$ cat src/rtl/move_sched_pkg.sv
// Shared definitions for the player-sprite movement scheduler:
// direction codes, scheduler states, owner codes and direction helpers.
package move_pkg;

    localparam logic [3:0] DIR_L    = 4'b1000;
    localparam logic [3:0] DIR_R    = 4'b0001;
    localparam logic [3:0] DIR_U    = 4'b0100;
    localparam logic [3:0] DIR_D    = 4'b0010;
    localparam logic [3:0] DIR_NONE = 4'b0000;

    typedef enum logic [1:0] {
        IDLE   = 2'd0,
        KBD    = 2'd1,
        BT     = 2'd2,
        FREEZE = 2'd3
    } state_t;

    localparam logic [1:0] OWN_NONE = 2'b00;
    localparam logic [1:0] OWN_KBD  = 2'b01;
    localparam logic [1:0] OWN_BT   = 2'b10;
    localparam logic [1:0] OWN_FRZ  = 2'b11;

    function automatic logic dir_valid(input logic [3:0] d);
        return (d == DIR_L) || (d == DIR_R) || (d == DIR_U) || (d == DIR_D);
    endfunction

    // Bit reversal swaps L<->R and U<->D; NONE maps to NONE.
    function automatic logic [3:0] dir_opposite(input logic [3:0] d);
        return {d[0], d[1], d[2], d[3]};
    endfunction

endpackage

$ cat src/rtl/move_sched_if.sv
// Direction request / grant bundle between the input decoders, the
// scheduler and the X/Y position updaters.
interface move_sched_if;
    logic [3:0] kbd_dir;
    logic [3:0] bt_dir;
    logic       bt_valid;
    logic       collide;
    logic       tick;
    logic [3:0] dir;
    logic       ena;
    logic [1:0] owner;

    modport master (
        output kbd_dir, bt_dir, bt_valid, collide,
        input  tick, dir, ena, owner
    );

    modport slave (
        input  kbd_dir, bt_dir, bt_valid, collide,
        output tick, dir, ena, owner
    );
endinterface

$ cat src/rtl/move_sched_tick_gen.sv
// Free-running W-bit divider; tick is high for the one cycle the counter is
// all-ones, giving a period of 2^W clk cycles.
module tick_gen #(
    parameter int W = 21
) (
    input  logic clk,
    input  logic rst,
    output logic tick
);
    // One count short of wrap: tick is registered so it lines up with all-ones.
    localparam logic [W-1:0] PRE_WRAP = ~(W'(1));

    logic [W-1:0] cnt_r;

    // Divider and registered wrap pulse.
    always_ff @(posedge clk or posedge rst) begin
        if (rst) begin
            cnt_r <= '0;
            tick  <= 1'b0;
        end else begin
            cnt_r <= cnt_r + W'(1);
            tick  <= (cnt_r == PRE_WRAP);
        end
    end
endmodule

$ cat src/rtl/move_sched.sv
// Player-sprite movement scheduler: arbitrates keyboard and Bluetooth
// requests once per frame tick. Optional macro REVERSE_GAP_EN inserts a
// one-frame stop before a direct reversal.
module move_sched
    import move_pkg::*;
#(
    parameter int TICK_W       = 21,
    parameter int BT_HOLD      = 8,
    parameter int FREEZE_TICKS = 30
) (
    input logic         clk,
    input logic         rst,
    move_sched_if.slave bus
);
    localparam int CMAX = (BT_HOLD > FREEZE_TICKS) ? BT_HOLD : FREEZE_TICKS;
    localparam int CW   = (CMAX < 1) ? 1 : $clog2(CMAX + 1);
    localparam logic [CW-1:0] HOLD_LD = CW'(BT_HOLD);
    localparam logic [CW-1:0] FRZ_LD  = CW'(FREEZE_TICKS);

    state_t        state_r, state_s;
    logic [CW-1:0] cnt_r, cnt_s;
    logic [3:0]    dir_r, dir_s;
    logic          ena_r, ena_s;
    logic [1:0]    owner_r, owner_s;
    logic [3:0]    bt_act_r, bt_act_s;
    logic [3:0]    bt_cmd_r;
    logic          bt_pend_r;
    logic          bt_clr_s;
    logic          tick_s;
    logic          kbd_ok_s;
    logic [3:0]    kbd_grant_s;
    logic [3:0]    bt_grant_s;

    tick_gen #(.W(TICK_W)) u_tick (
        .clk  (clk),
        .rst  (rst),
        .tick (tick_s)
    );

    assign kbd_ok_s = dir_valid(bus.kbd_dir);

`ifdef REVERSE_GAP_EN
    assign kbd_grant_s = (bus.kbd_dir == dir_opposite(dir_r)) ? DIR_NONE : bus.kbd_dir;
    assign bt_grant_s  = (bt_cmd_r    == dir_opposite(dir_r)) ? DIR_NONE : bt_cmd_r;
`else
    assign kbd_grant_s = bus.kbd_dir;
    assign bt_grant_s  = bt_cmd_r;
`endif

    // Next-frame state and outputs; only committed on tick cycles.
    always_comb begin
        state_s  = state_r;
        cnt_s    = cnt_r;
        dir_s    = dir_r;
        ena_s    = ena_r;
        owner_s  = owner_r;
        bt_act_s = bt_act_r;
        bt_clr_s = 1'b0;
        if (bus.collide && (state_r != FREEZE)) begin
            state_s  = FREEZE;
            cnt_s    = FRZ_LD;
            dir_s    = DIR_NONE;
            ena_s    = 1'b1;
            owner_s  = OWN_FRZ;
            bt_clr_s = 1'b1;
        end else begin
            case (state_r)
                IDLE: begin
                    if (kbd_ok_s) begin
                        state_s = KBD;
                        dir_s   = bus.kbd_dir;
                        owner_s = OWN_KBD;
                    end else if (bt_pend_r) begin
                        state_s  = BT;
                        cnt_s    = HOLD_LD;
                        dir_s    = bt_cmd_r;
                        bt_act_s = bt_cmd_r;
                        owner_s  = OWN_BT;
                        bt_clr_s = 1'b1;
                    end else begin
                        dir_s = DIR_NONE;
                    end
                end
                KBD: begin
                    if (kbd_ok_s) begin
                        dir_s = kbd_grant_s;
                    end else begin
                        state_s = IDLE;
                        dir_s   = DIR_NONE;
                        owner_s = OWN_NONE;
                    end
                end
                BT: begin
                    if (kbd_ok_s) begin
                        state_s = KBD;
                        dir_s   = kbd_grant_s;
                        owner_s = OWN_KBD;
                    end else if (bt_pend_r) begin
                        cnt_s    = HOLD_LD;
                        dir_s    = bt_grant_s;
                        bt_act_s = bt_cmd_r;
                        bt_clr_s = 1'b1;
                    end else if (cnt_r == '0) begin
                        state_s = IDLE;
                        dir_s   = DIR_NONE;
                        owner_s = OWN_NONE;
                    end else begin
                        // bt_act_r restores the direction after a reversal gap.
                        cnt_s = cnt_r - CW'(1);
                        dir_s = bt_act_r;
                    end
                end
                FREEZE: begin
                    if (cnt_r != '0) begin
                        cnt_s = cnt_r - CW'(1);
                    end else if (bus.collide) begin
                        cnt_s    = FRZ_LD;
                        bt_clr_s = 1'b1;
                    end else begin
                        state_s = IDLE;
                        ena_s   = 1'b0;
                        owner_s = OWN_NONE;
                    end
                end
                default: begin
                    state_s = IDLE;
                    cnt_s   = '0;
                    dir_s   = DIR_NONE;
                    ena_s   = 1'b0;
                    owner_s = OWN_NONE;
                end
            endcase
        end
    end

    // Frame-rate state register; outputs stay stable across a frame.
    always_ff @(posedge clk or posedge rst) begin
        if (rst) begin
            state_r  <= IDLE;
            cnt_r    <= '0;
            dir_r    <= DIR_NONE;
            ena_r    <= 1'b0;
            owner_r  <= OWN_NONE;
            bt_act_r <= DIR_NONE;
        end else if (tick_s) begin
            state_r  <= state_s;
            cnt_r    <= cnt_s;
            dir_r    <= dir_s;
            ena_r    <= ena_s;
            owner_r  <= owner_s;
            bt_act_r <= bt_act_s;
        end
    end

    // Bluetooth capture on any clk; a same-cycle strobe wins over the frame's clear.
    always_ff @(posedge clk or posedge rst) begin
        if (rst) begin
            bt_cmd_r  <= DIR_NONE;
            bt_pend_r <= 1'b0;
        end else if (bus.bt_valid && dir_valid(bus.bt_dir)) begin
            bt_cmd_r  <= bus.bt_dir;
            bt_pend_r <= 1'b1;
        end else if (tick_s && bt_clr_s) begin
            bt_pend_r <= 1'b0;
        end
    end

    assign bus.tick  = tick_s;
    assign bus.dir   = dir_r;
    assign bus.ena   = ena_r;
    assign bus.owner = owner_r;
endmodule

$ cat src/flat_wrapper.sv
// flat-port wrapper written by rule: the top's interface ports become plain ports
module move_sched_flat import move_pkg::*;
#(
    parameter int TICK_W       = 21,
    parameter int BT_HOLD      = 8,
    parameter int FREEZE_TICKS = 30
)
  (clk, rst, bus_kbd_dir, bus_bt_dir, bus_bt_valid, bus_collide, bus_tick, bus_dir, bus_ena, bus_owner);
  move_sched_if bus_i ();
  input logic clk;
  input logic rst;
  input wire logic [$bits(bus_i.kbd_dir)-1:0] bus_kbd_dir;
  input wire logic [$bits(bus_i.bt_dir)-1:0] bus_bt_dir;
  input wire logic [$bits(bus_i.bt_valid)-1:0] bus_bt_valid;
  input wire logic [$bits(bus_i.collide)-1:0] bus_collide;
  output wire logic [$bits(bus_i.tick)-1:0] bus_tick;
  output wire logic [$bits(bus_i.dir)-1:0] bus_dir;
  output wire logic [$bits(bus_i.ena)-1:0] bus_ena;
  output wire logic [$bits(bus_i.owner)-1:0] bus_owner;
  assign bus_i.kbd_dir = bus_kbd_dir;
  assign bus_i.bt_dir = bus_bt_dir;
  assign bus_i.bt_valid = bus_bt_valid;
  assign bus_i.collide = bus_collide;
  assign bus_tick = bus_i.tick;
  assign bus_dir = bus_i.dir;
  assign bus_ena = bus_i.ena;
  assign bus_owner = bus_i.owner;
  move_sched #(.TICK_W(TICK_W), .BT_HOLD(BT_HOLD), .FREEZE_TICKS(FREEZE_TICKS)) u_core (.clk(clk), .rst(rst), .bus(bus_i));
endmodule
$ cat config.mk
export PLATFORM = asap7
export DESIGN_NAME = move_sched_flat
export DESIGN_NICKNAME = d
export VERILOG_FILES = /design/src/rtl/move_sched_pkg.sv /design/src/rtl/move_sched_if.sv /design/src/rtl/move_sched_tick_gen.sv /design/src/rtl/move_sched.sv /design/src/flat_wrapper.sv
export SDC_FILE = /design/constraint.sdc
export NUM_CORES = 1
export LEC_CHECK = 0
export CAP_MARGIN = 20
export CORE_MARGIN = 1
export CORE_UTILIZATION = 55
export CORNER = BC
export DETAILED_ROUTE_END_ITERATION = 8
export DONT_BUFFER_PORTS = 1
export PLACE_DENSITY_LB_ADDON = 0.2
export SYNTH_ARGS = -nofsm -noshare
export SYNTH_HDL_FRONTEND = slang
export SYNTH_SLANG_ARGS = --single-unit
export TNS_END_PERCENT = 100
$ cat constraint.sdc
# times in ps, capacitances in fF
create_clock -name clk -period 690 [get_ports clk]
set_clock_uncertainty 20 [all_clocks]
set_input_delay 138 -clock clk [delete_from_list [all_inputs] [get_ports clk]]
set_output_delay 138 -clock clk [all_outputs]
set_load 10 [all_outputs]
Yosys cells after proc, flatten, opt, wreduce, memory -nomap -nowiden

Cells that the tools add are included.

Bits in registers: 43
Bits of input ports: 12
Output and inout bits: 8
Word-level logic and storage cells: 100

Add/sub/neg operators: 2
Equal/unequal tests: 26
Mux-type cells: 39
Bitwise operators: 2
Reductions and logical operators: 22

Operator list:

| operator                                                           | count |
|---|---|
| 5-bit two-way mux                                                  | 8 |
| 4-bit two-way mux                                                  | 7 |
| 21-bit by 1-bit adder with 21-bit output, second input constant    | 1 |
| 21-bit == test, second input constant                              | 1 |
| 2-bit two-way mux                                                  | 9 |
| 5-bit one-hot mux with 3 select lines                              | 1 |
| 7-bit AND reduction                                                | 2 |
| 4-bit one-hot mux with 3 select lines                              | 1 |
| 1-bit two-way mux                                                  | 11 |
| 3-bit != test, second input constant                               | 3 |
| 4-bit by 1-bit == test with 1-bit output, second input constant    | 2 |
| 4-bit by 2-bit == test with 1-bit output, second input constant    | 2 |
| 4-bit by 3-bit == test with 1-bit output, second input constant    | 2 |
| 4-bit == test, second input constant                               | 2 |
| 4-bit by 1-bit != test with 1-bit output, second input constant    | 2 |
| 4-bit by 2-bit != test with 1-bit output, second input constant    | 2 |
| 2-bit one-hot mux with 4 select lines                              | 1 |
| 4-bit nonzero test                                                 | 2 |
| 1-bit logical OR                                                   | 6 |
| 3-bit by 2-bit != test with 1-bit output, second input constant    | 2 |
| 5-bit logical NOT                                                  | 1 |
| 5-bit AND reduction                                                | 1 |
| 5-bit nonzero test                                                 | 1 |
| 5-bit by 1-bit subtractor with 5-bit output, second input constant | 1 |
| 14 further kinds                                                   | 20 |

Longest topological paths before layout

Gate-level depths: netlist (run 1).

Depth after elaboration: 10
Depth in mapped cells: 8

Modules after synthesis

From an unflattened synthesis (run 1), not the netlist that was laid out.

Cells, all modules: 237
Area total of the unflattened synthesis: 35.838 µm²

Modules (own cells, without submodules):

| module     | times used | cells each | area an instance (µm²) | sequential area each (µm²) |
|---|---|---|---|---|
| move_sched | 1          | 164        | 21.739                 | 7.961 |
| tick_gen   | 1          | 73         | 14.099                 | 8.340 |

Worst setup path before layout (run 1)

No wires, ideal clock.

Path type: input to register
Start: input bus_collide
End: register u_core.cnt_r[3]
Library setup time: 14.8 ps
Data arrival time: 286.2 ps
Required time: 655.2 ps
Slack: 369.0 ps
Stages on the path: 8
Cells stage by stage: BUFx2 INVx1 AND3x1 AOI211x1 OA211x2 BUFx4f AND5x1 NOR2x1

Cells in the longest elaborated chain, start to end: 3
Elaborated cells between the ends (all ways): 9
Those cells by class: 5 x eq/ne; 1 x mux; 3 x reduce/logical

Ends and longest elaborated chain:

| element                                                                    | RTL line           | source |
|---|---|---|
| start, declared                                                            | flat_wrapper.sv:15 | `input wire logic [$bits(bus_i.collide)-1:0] bus_collide;` |
| 1-bit logical AND                                                          | move_sched.sv:59   | `if (bus.collide && (state_r != FREEZE)) begin` |
| 4-bit by 2-bit != test with 1-bit output (no line) (tied with other cells) | -                  |  |
| 7-bit AND reduction (no line)                                              | -                  |  |
| end signal, assigned                                                       | move_sched.sv:147  | `cnt_r <= cnt_s;` |
| end, declared                                                              | move_sched.sv:21   | `logic [CW-1:0] cnt_r, cnt_s;` |

Parallel ways exist; a longest one is shown, timed or not.
A chain may end at the register's enable or synchronous reset.

==> results of run 1 <==
## worst max-delay path by stage
stage	from	endpoint	slack, ps	cells after the start
after floorplan	bus_collide	u_core.cnt_r[3]	369	8
after global placement	bus_kbd_dir[0]	u_core.cnt_r[0]	370	6
after detailed placement	bus_kbd_dir[0]	u_core.cnt_r[0]	369	6
after CTS	u_core.state_r[1]	bus_owner[1]	346	1
after global routing	u_core.state_r[1]	bus_owner[1]	341	1
final	u_core.state_r[1]	bus_owner[1]	348	1
## cells in the final DEF, fill, tap and decap left out
master,instances
AND2x2,11
NOR2x1,7
INVx2,1
AO21x1,15
XOR2x2,16
OR5x1,5
OR3x4,2
OR4x1,6
DFFASRHQNx1,43
XNOR2x2,1
OAI22x1,6
AND5x2,1
INVx4,1
BUFx2,6
AND4x1,3
BUFx3,1
AOI21x1,10
AOI22x1,1
AOI211x1,2
OA22x2,2
BUFx12,1
OR4x2,3
OAI21x1,7
OR2x2,6
OA211x2,2
AO32x1,1
INVx1,23
TIEHIx1,43
AND3x1,7
OA21x2,11
OA222x2,1
NAND2x1,9
OR3x2,1
OR3x1,12
AND5x1,1
## power groups by stage
stage | clock (mW) | combinational [mW] | sequential [mW]
floorplan | 0 | 0.0241 | 0.0732
global placement | 0 | 0.0239 | 0.0744
detailed placement | 0 | 0.0239 | 0.0744
CTS | 0.0535 | 0.0240 | 0.0723
global route | 0.0562 | 0.0252 | 0.0725
finish | 0.0528 | 0.0240 | 0.0723
## sequential cells by signal (all words and copies together), names as in the netlist
signal	count
u_core.bt_act_r	4
u_core.bt_cmd_r	4
u_core.bt_pend_r	1
u_core.bus.dir	4
u_core.bus.ena	1
u_core.cnt_r	5
u_core.state_r	2
u_core.u_tick.cnt_r	21
u_core.u_tick.tick	1
## kinds of logic after synthesis
logic type                count (synthesis)  share of synthesized area
and+or+nand+nor                          74                      0.207
AOI/OAI and AO/OA                        58                      0.191
DFF                                      43                      0.471
other                                     1                    0.00126
xor gates and xnor gates                 17                     0.0788
buffers and inverters                    32                     0.0502
## stage by stage
stage	worst slack, ps	utilization	instance area [um^2]
floorplan	369	-	36.4
global placement	370	0.608	37.5
detailed placement	369	0.608	37.5
CTS	346	0.620	38.3
global route	341	0.620	38.3
finish	348	0.620	38.3
## area by class of cell
cell class | count | area, um^2
tap | 58 | 1.69
clock buffer | 7 | 0.671
sequential | 43 | 16.3
inverter | 24 | 1.06
multi-input combinational | 149 | 16.5
fill | 340 | 23.4
timing repair buffer | 1 | 0.0875
clock inverter | 1 | 0.0875
tie | 43 | 1.88
## per-layer routing
metal,vias up,share of wire,global-route usage
M7,-,0,0
M6,0,0,0
M5,0,0.036,0.0229
M4,13,0.075,0.0203
M3,102,0.48,0.127
M2,1168,0.40,0.148
M1,825,-,-
==> run_results.csv, run 1 <==
group,metric,value,unit
worst_hold_path,worst_hold_path.num_cells,1,
synthesis,yosys_warnings,1,
worst_hold_path,hold_path_class,"flop to flop",
die,start_util,0.560,
die,die_y,9.93,um
pwr,p_seq_frac,0.485,
setup_path,cp-start-kind,"flop",
synthesis,synth_commonest_cells,"DFFASRHQNx1 (43), INVx1 (23), XOR2x2 (16), AO21x1 (15), OR3x1 (12)",
synthesis,yosys.area.top_type,"DFFASRHQNx1",
die,dieArea,98.6,um^2
sta,setup_viol_count_final,0,
setup_path,cp_max_fo,15,
cts,numCtsBuffers,5,
setup_path,rr_worst_depth,6,
synthesis,ys_seq_area_frac,0.471,
setup_path,regToRegStartpoint,"u_core.state_r[1]",
detailed_routing,antenna_left,0,
detailed_routing,vias,2108,
global_routing,grt_pass1_vias,1955,
placement,io_buffers,0,
cts,htreeDepth,2,
setup_path,critical_path_class,"flop to primary output",
detailed_routing,vias_per_cell,6.47,
cts,cts_resized,0,
synthesis,postSynthAreaPerCell,0.154,um^2
die,ios,20,
pwr,swShare,0.317,
sta,hold_ws,18.7,ps
synthesis,yosysUniqueCellTypes,34,
die,die_x,9.93,um
finish,n_antenna_cell,0,
sta,max_freq,2930,MHz
pwr,clockPowerShare,0.354,
global_routing,grt.overflow.total,0,
synthesis,netlist_area,34.6,um^2
global_routing,grt_pass1_wl,839,um
placement,hpwl,373,um
pwr,vdd_ir_drop_max,1.06,mV
pwr,total_power,149,uW
synthesis,synthArstFlopShare,1.00,
detailed_routing,drc,0,
detailed_routing,wl_m2,198,um
global_routing,grt_max_degree,44,
placement,place_congestion,0.506,
detailed_routing,dr.pass1.iters,3,
cts,clock_latency,40,ps
placement,place_inst,318,
cts,root_buffer,"BUFx2",
cts,cts_sinks,43,
flow_run,maxCapViolations,0,
detailed_routing,m3_length,239,um
finish,area_growth,10.7,%
setup_path,cp.arrival,184,ps
setup_path,rr_endpoint,"u_core.cnt_r[0]",
setup_path,crit_required,532,ps
setup_path,crit_chain,"INVx1",
setup_path,ff2ff_setup_slack,388,ps
setup_path,path_delay_family,"flip-flops",
cts,cts.clk_slew.worst_paths,27,ps
sta,rsz0062_at_grt,"no",
outcome,status,"finished clean",
finish,drive_gt1_frac,0.250,
worst_hold_path,hp-start,"u_core.bus.dir[0]",
synthesis,synth_area_leaders,"DFFASRHQNx1 (47%), XOR2x2 (7.4%), AO21x1 (3.8%)",
detailed_routing,dr.first_iter.drc_count,35,
die,num_rows,29,
synthesis,synth_ff_type,"DFFASRHQNx1",
sta,slew_headroom,0.700,
synthesis,synth_most_common_cell,"DFFASRHQNx1",
cts,clockBufferDepth,2,
setup_path,endpoint_kind,"primary output",
finish,fin_cells,326,
pwr,power_frac_comb,0.161,
pwr,p_leak,18.9,nW
detailed_routing,wl_m4,37,um
pwr,p_sw,47.2,uW
detailed_routing,route.detailed.wl_per_inst,1.52,um
synthesis,synth_top_area_frac,0.471,
detailed_routing,postRouteWirelength,494,um
sta,worstMarginPinSlew,96.0,ps
worst_hold_path,whs_endpoint,"u_core.bus.dir[0]",
cts,cts_hold_buffers,0,
synthesis,syn_inst,225,
setup_path,critical_path.max_stage_delay,82,ps
finish,nNetsFinal,279,
setup_path,critPathBufInv,1,
sta,setup_tns,0,ps
cts,cts_tree,"built",
die,core-area,61.7,um^2
sta,hold_viol,0,
pwr,internal-power,102,uW
synthesis,yosys_register_bits,43,
pwr,powerDensity,3900,mW/mm^2
sta,fin_crit,342,ps
cts,cts_setup_buffers,0,
sta,drv_slew,0,
global_routing,grtUsageTotal,0.0647,
sta,fin_crit_sh,0.495,
setup_path,crit_slowest_cell,"DFFASRHQNx1",
Power figures use the tool's default switching activity.
==> run 2: changes to the inputs <==
--- a/config.mk
+++ b/config.mk
@@ -5,6 +5,7 @@
 export SDC_FILE = /design/constraint.sdc
 export NUM_CORES = 1
 export LEC_CHECK = 0
+export ABC_AREA = 1
 export CAP_MARGIN = 20
 export CORE_MARGIN = 1
 export CORE_UTILIZATION = 55
==> constraint.sdc (replaced) <==
# times in ps, capacitances in fF
create_clock -name clk -period 300 [get_ports clk]
set_clock_uncertainty 20 [all_clocks]
set_input_delay 60 -clock clk [delete_from_list [all_inputs] [get_ports clk]]
set_output_delay 60 -clock clk [all_outputs]
set_load 10 [all_outputs]
==> run_results.csv, run 2 <==
group,metric,value,unit
pwr,p_sw,110,uW
detailed_routing,postRouteWirelength,606,um
pwr,p_seq_frac,0.503,
synthesis,synth_commonest_cells,"INVx1 (48), DFFASRHQNx1 (43), NOR2x1 (34), NAND2x1 (29), AO21x1 (18)",
synthesis,postSynthAreaPerCell,0.139,um^2
global_routing,grtUsageTotal,0.0724,
cts,clock_latency,41,ps
die,dieArea,109,um^2
sta,max_freq,3930,MHz
synthesis,netlist_area,39.1,um^2
finish,n_antenna_cell,0,
cts,clockBufferDepth,2,
setup_path,cp.arrival,263,ps
detailed_routing,vias,2415,
setup_path,cp-start-kind,"flop",
cts,cts_setup_buffers,0,
synthesis,yosys_register_bits,43,
sta,worstMarginPinSlew,92.8,ps
finish,nNetsFinal,348,
cts,cts_resized,0,
synthesis,yosys.area.top_type,"DFFASRHQNx1",
finish,most-common-layout-cells,"INVx1 (48), DFFASRHQNx1 (43), TIEHIx1 (43)",
die,die_x,10.4,um
global_routing,grt.overflow.total,0,
pwr,powerDensity,7060,mW/mm^2
synthesis,yosys_warnings,1,
synthesis,synth_most_common_cell,"INVx1",
setup_path,cp_max_fo,8,
cts,cts_sinks,43,
die,num_rows,30,
finish,final_common_cell,"INVx1",
detailed_routing,vias_per_cell,6.08,
detailed_routing,drc,0,
finish,area_growth,11.5,%
cts,cts.clk_slew.worst_paths,29,ps
detailed_routing,dr.pass1.iters,3,
finish,largest-register,"u_core.u_tick.cnt_r",
sta,rsz0062_at_grt,"no",
finish,largest_register_ffs,21,
global_routing,grt_pass1_wl,1040,um
die,ios,20,
synthesis,synth_area_leaders,"DFFASRHQNx1 (42%), NOR2x1 (7.6%), XOR2x2 (7.0%)",
sta,setup_viol_count_final,0,
synthesis,synth_top_area_frac,0.417,
cts,htreeDepth,2,
global_routing,grt_pass1_vias,2246,
pwr,clockPowerShare,0.333,
finish,largestRegisters,"u_core.u_tick.cnt_r x21, u_core.cnt_r x5",
setup_path,endpoint_kind,"flop",
detailed_routing,dr.first_iter.drc_count,31,
synthesis,synth_ff_type,"DFFASRHQNx1",
outcome,status,"finished clean",
cts,numCtsBuffers,5,
setup_path,critical_path_class,"flop to flop",
sta,hold_viol,0,
sta,setup_tns,0,ps
pwr,p_leak,21.5,nW
finish,drive_gt1_frac,0.190,
synthesis,syn_inst,282,
cts,cts_hold_buffers,6,
sta,drv_slew,0,
cts,root_buffer,"BUFx2",
pwr,vdd_ir_drop_max,1.80,mV
placement,io_buffers,0,
cts,cts_tree,"built",
synthesis,ys_seq_area_frac,0.417,
sta,hold_ws,8.33,ps
flow_run,maxCapViolations,0,
pwr,internal-power,198,uW
detailed_routing,antenna_left,0,
die,core-area,67.8,um^2
placement,place_congestion,0.519,
die,die_y,10.4,um
pwr,swShare,0.358,
pwr,power_frac_comb,0.164,
die,start_util,0.577,
finish,final.fill_count,373,
placement,hpwl,467,um
global_routing,grt_max_degree,44,
sta,fin_crit,254,ps
sta,fin_crit_sh,0.848,
synthesis,yosysUniqueCellTypes,32,
setup_path,crit_required,308,ps
detailed_routing,route.detailed.wl_per_inst,1.53,um
synthesis,synthArstFlopShare,1.00,
worst_hold_path,hold_path_class,"input port to flop",
sta,slew_headroom,0.710,
run 2: cell count changes after synthesis, sizes merged, moves of 8 or more:
| cell | previous run | this run |
|---|---|---|
| OAI21 | 7 | 15 |
| INV | 24 | 50 |
| NOR2 | 7 | 37 |
| NAND2 | 9 | 30 |
| NAND3 | 0 | 9 |
| OR3 | 15 | 0 |
run 2: layout make-up:
| type | instances | area [um^2] | area share |
|---|---|---|---|
| Tap cell | 60 | 1.75 | 0.0401 |
| Clock inverter | 2 | 0.146 | 0.00334 |
| Timing Repair Buffer | 10 | 0.787 | 0.0180 |
| Clock buffer | 6 | 0.437 | 0.0100 |
| Multi-Input combinational cell | 183 | 20.1 | 0.460 |
| Inverter | 50 | 2.25 | 0.0515 |
| Tie cell | 43 | 1.88 | 0.0431 |
| Sequential cell | 43 | 16.3 | 0.374 |
run 2: path summary, 6_finish.rpt:
kind                                   startpoint                 endpoint  slack, ps  depth (start not counted)
setup / recovery                u_core.state_r[1]       u_core.bt_act_r[0]         46                          8
hold / removal                       bus_bt_valid         u_core.bt_pend_r          8                          3
setup reg to reg                u_core.state_r[1]       u_core.bt_act_r[0]         46                          8
hold reg to reg            u_core.u_tick.cnt_r[0]   u_core.u_tick.cnt_r[0]         19                          0
max in group asynchronous                     rst         u_core.bt_pend_r        223                          2
min in group asynchronous                     rst  u_core.u_tick.cnt_r[15]         13                          2
run 2: power groups by stage:
| stage | Combinational, mW | Clock [mW] | Sequential (mW) |
|---|---|---|---|
| after floorplan | 0.0461 | 0 | 0.158 |
| after global routing | 0.0534 | 0.110 | 0.155 |
| after detailed placement | 0.0485 | 0 | 0.159 |
| after CTS | 0.0505 | 0.105 | 0.155 |
| final | 0.0506 | 0.103 | 0.155 |
| after global placement | 0.0481 | 0 | 0.159 |
run 2: per-layer routing:
metal | track usage | wire (um)
M4 | 0.0251 | 44
M7 | 0 | 0
M2 | 0.170 | 239
M5 | 0.0173 | 15
M3 | 0.142 | 307
M6 | 0 | 0
run 2: worst max-delay path: stages, from the launching register on:
cell         delay, ps
DFFASRHQNx1         70
NOR2x2              22
INVx1               22
NAND2x2             18
INVx1               14
NOR2x1              18
AND2x4              27
NAND2x1              9
OA21x2              17
run 2: per-stage QoR:
stage	instances	total power [mW]	instance area [um^2]	util	worst slack, ps
final	397	0.308	43.6	0.643	45.5
after floorplan	324	0.204	41.0	-	64.8
after global placement	383	0.208	42.6	0.628	48.9
after global routing	397	0.319	43.6	0.643	37.3
after CTS	397	0.310	43.6	0.643	47.6
after detailed placement	383	0.208	42.6	0.628	46.5
run 2: cell families after synthesis:
logic type | Yosys count | share of synthesized area
xor+xnor | 19 | 0.0779
flops | 43 | 0.417
buf+inv | 55 | 0.0690
simple gates | 107 | 0.274
other cells | 1 | 0.00112
compound gates | 57 | 0.162
==> run 3: changes to the inputs <==
==> constraint.sdc (replaced) <==
# times in ps, capacitances in fF
create_clock -name clk -period 206 [get_ports clk]
set_clock_uncertainty 20 [all_clocks]
set_input_delay 41.2 -clock clk [delete_from_list [all_inputs] [get_ports clk]]
set_output_delay 41.2 -clock clk [all_outputs]
set_load 10 [all_outputs]
==> run_results.csv, run 3 (same netlist as run 2, synthesis figures left out) <==
group,metric,value,unit
cts,root_buffer,"BUFx2",
cts,htreeDepth,2,
setup_path,cp_num_cells,8,
sta,slew_headroom,0.688,
cts,clock_latency,41,ps
die,ios,20,
die,core-area,67.8,um^2
setup_path,critPathBufInv,2,
detailed_routing,vias,2633,
detailed_routing,dr.first_iter.drc_count,32,
setup_path,cp.arrival,212,ps
setup_path,path_delay_family,"simple AND/OR/NAND/NOR gates",
flow_run,maxCapViolations,0,
sta,setup_viol_count_final,0,
setup_path,cp-start-kind,"flop",
cts,cts_sinks,43,
sta,setup_tns,0,ps
setup_path,critical_path_class,"flop to flop",
global_routing,grt_max_degree,44,
cts,numCtsBuffers,5,
pwr,powerDensity,10400,mW/mm^2
placement,io_buffers,0,
pwr,vdd_ir_drop_max,3.35,mV
finish,fin_area,48.4,um^2
global_routing,grt_pass1_vias,2487,
setup_path,crit_slowest_cell,"DFFASRHQNx1",
cts,clockBufferDepth,2,
setup_path,crit_chain,"BUFx6f > INVx4 > AND3x1 > NOR2x1 > NAND2x1 > NOR2x2 > AND2x4 > AOI21x1",
sta,fin_crit_sh,0.991,
finish,most-common-layout-cells,"DFFASRHQNx1 (43), TIEHIx1 (43), INVx1 (42)",
placement,hpwl,484,um
detailed_routing,vias_per_cell,5.92,
finish,drive_gt1_frac,0.317,
finish,largest_register_ffs,21,
outcome,status,"finished clean",
detailed_routing,dr.pass1.iters,2,
finish,largestRegisters,"u_core.u_tick.cnt_r x21, u_core.cnt_r x5",
setup_path,rr_worst_depth,8,
sta,worstMarginPinSlew,99.7,ps
detailed_routing,antenna_left,0,
placement,place_congestion,0.564,
setup_path,endpoint_kind,"flop",
die,die_y,10.4,um
cts,cts_tree,"built",
pwr,total_power,506,uW
sta,rsz0062_at_grt,"yes",
setup_path,crit_required,214,ps
finish,n_antenna_cell,0,
worst_hold_path,worst_hold_path.num_cells,4,
detailed_routing,drc,0,
global_routing,grt_pass1_wl,1060,um
setup_path,critical_path.max_stage_delay,47,ps
global_routing,grt.overflow.total,0,
detailed_routing,route.detailed.wl_per_inst,1.47,um
pwr,p_leak,27.3,nW
sta,hold_viol,0,
worst_hold_path,hold_path_class,"input port to flop",
cts,cts.clk_slew.worst_paths,31,ps
detailed_routing,postRouteWirelength,654,um
finish,largest-register,"u_core.u_tick.cnt_r",
finish,nNetsFinal,396,
die,start_util,0.577,
sta,fin_crit,204,ps
die,die_x,10.4,um
die,dieArea,109,um^2
setup_path,cp_max_fo,7,
die,num_rows,30,
global_routing,grtUsageTotal,0.0746,
sta,max_freq,4900,MHz
finish,area_growth,23.9,%
placement,placedInstanceArea,45.2,um^2
sta,drv_slew,0,
==> run 3: cell types whose count changed in the layout (fill, tap and decap cells not counted), sizes merged <==
| cell | previous run | this run |
|---|---|---|
| BUF | 16 | 65 |
| INV | 52 | 51 |
==> run 3: where the power goes <==
group	total (mW)	internal (mW)	leakage, nW	switching (mW)
Sequential	0.224	0.217	4.76	0.00648
Combinational	0.0955	0.0396	22.0	0.0559
Clock	0.186	0.0800	0.587	0.106
Total	0.506	0.337	27.3	0.169
==> run 3: worst paths after layout <==
| kind | startpoint | to | slack (ps) |
|---|---|---|---|
| min in group asynchronous | rst | u_core.u_tick.cnt_r[6] | 6 |
| setup / recovery | u_core.state_r[0] | u_core.cnt_r[4] | 2 |
| setup reg to reg | u_core.state_r[0] | u_core.cnt_r[4] | 2 |
| hold reg to reg | u_core.u_tick.cnt_r[0] | u_core.u_tick.cnt_r[0] | 28 |
| max in group asynchronous | rst | u_core.u_tick.cnt_r[11] | 133 |
| hold / removal | bus_kbd_dir[2] | u_core.bus.dir[2] | 2 |
==> run 3: worst reg2reg max path: stages (launching register included) <==
cell and delay, ps:
DFFASRHQNx1 47, BUFx6f 18, INVx4 11, AND3x1 24, NOR2x1 10, NAND2x1 14
NOR2x2 16, AND2x4 21, AOI21x1 10
==> run 3: repair_timing <==
| item | in CTS | in global routing |
|---|---|---|
| setup buffers | 2 | 7 |
| gates resized for setup | 1 | 5 |
| setup endpoints to repair | 3 | 12 |
| endpoints found under the hold margin | 51 | 1 |
| hold buffers | 16 | 3 |
| pin swaps | 2 | 13 |
==> run 3: stage by stage <==
step	setup slack (ps)	utilization	hold slack, ps	instances
finish	1.94	0.715	2.38	445
global route	-2.99	0.715	0.604	445
global placement	5.26	0.667	23.0	409
floorplan	-6.29	-	18.0	324
CTS	0.792	0.699	0.132	435
detailed placement	3.94	0.667	23.3	409
==> run 3: layer usage <==
metal	GRT usage	vias up	wire length (um)
M1	-	1050	-
M2	0.152	1451	224
M3	0.163	107	348
M4	0.0207	25	54
M5	0.0265	0	26
M6	0	0	0
M7	0	-	0
==> run 3: cell type report <==
class	count	area, um^2
inverter	50	2.38
sequential	43	16.3
multi-input combinational	183	20.3
tap	60	1.75
tie	43	1.88
timing repair buffer	58	5.00
clock buffer	7	0.714
fill	368	19.3
clock inverter	1	0.0875
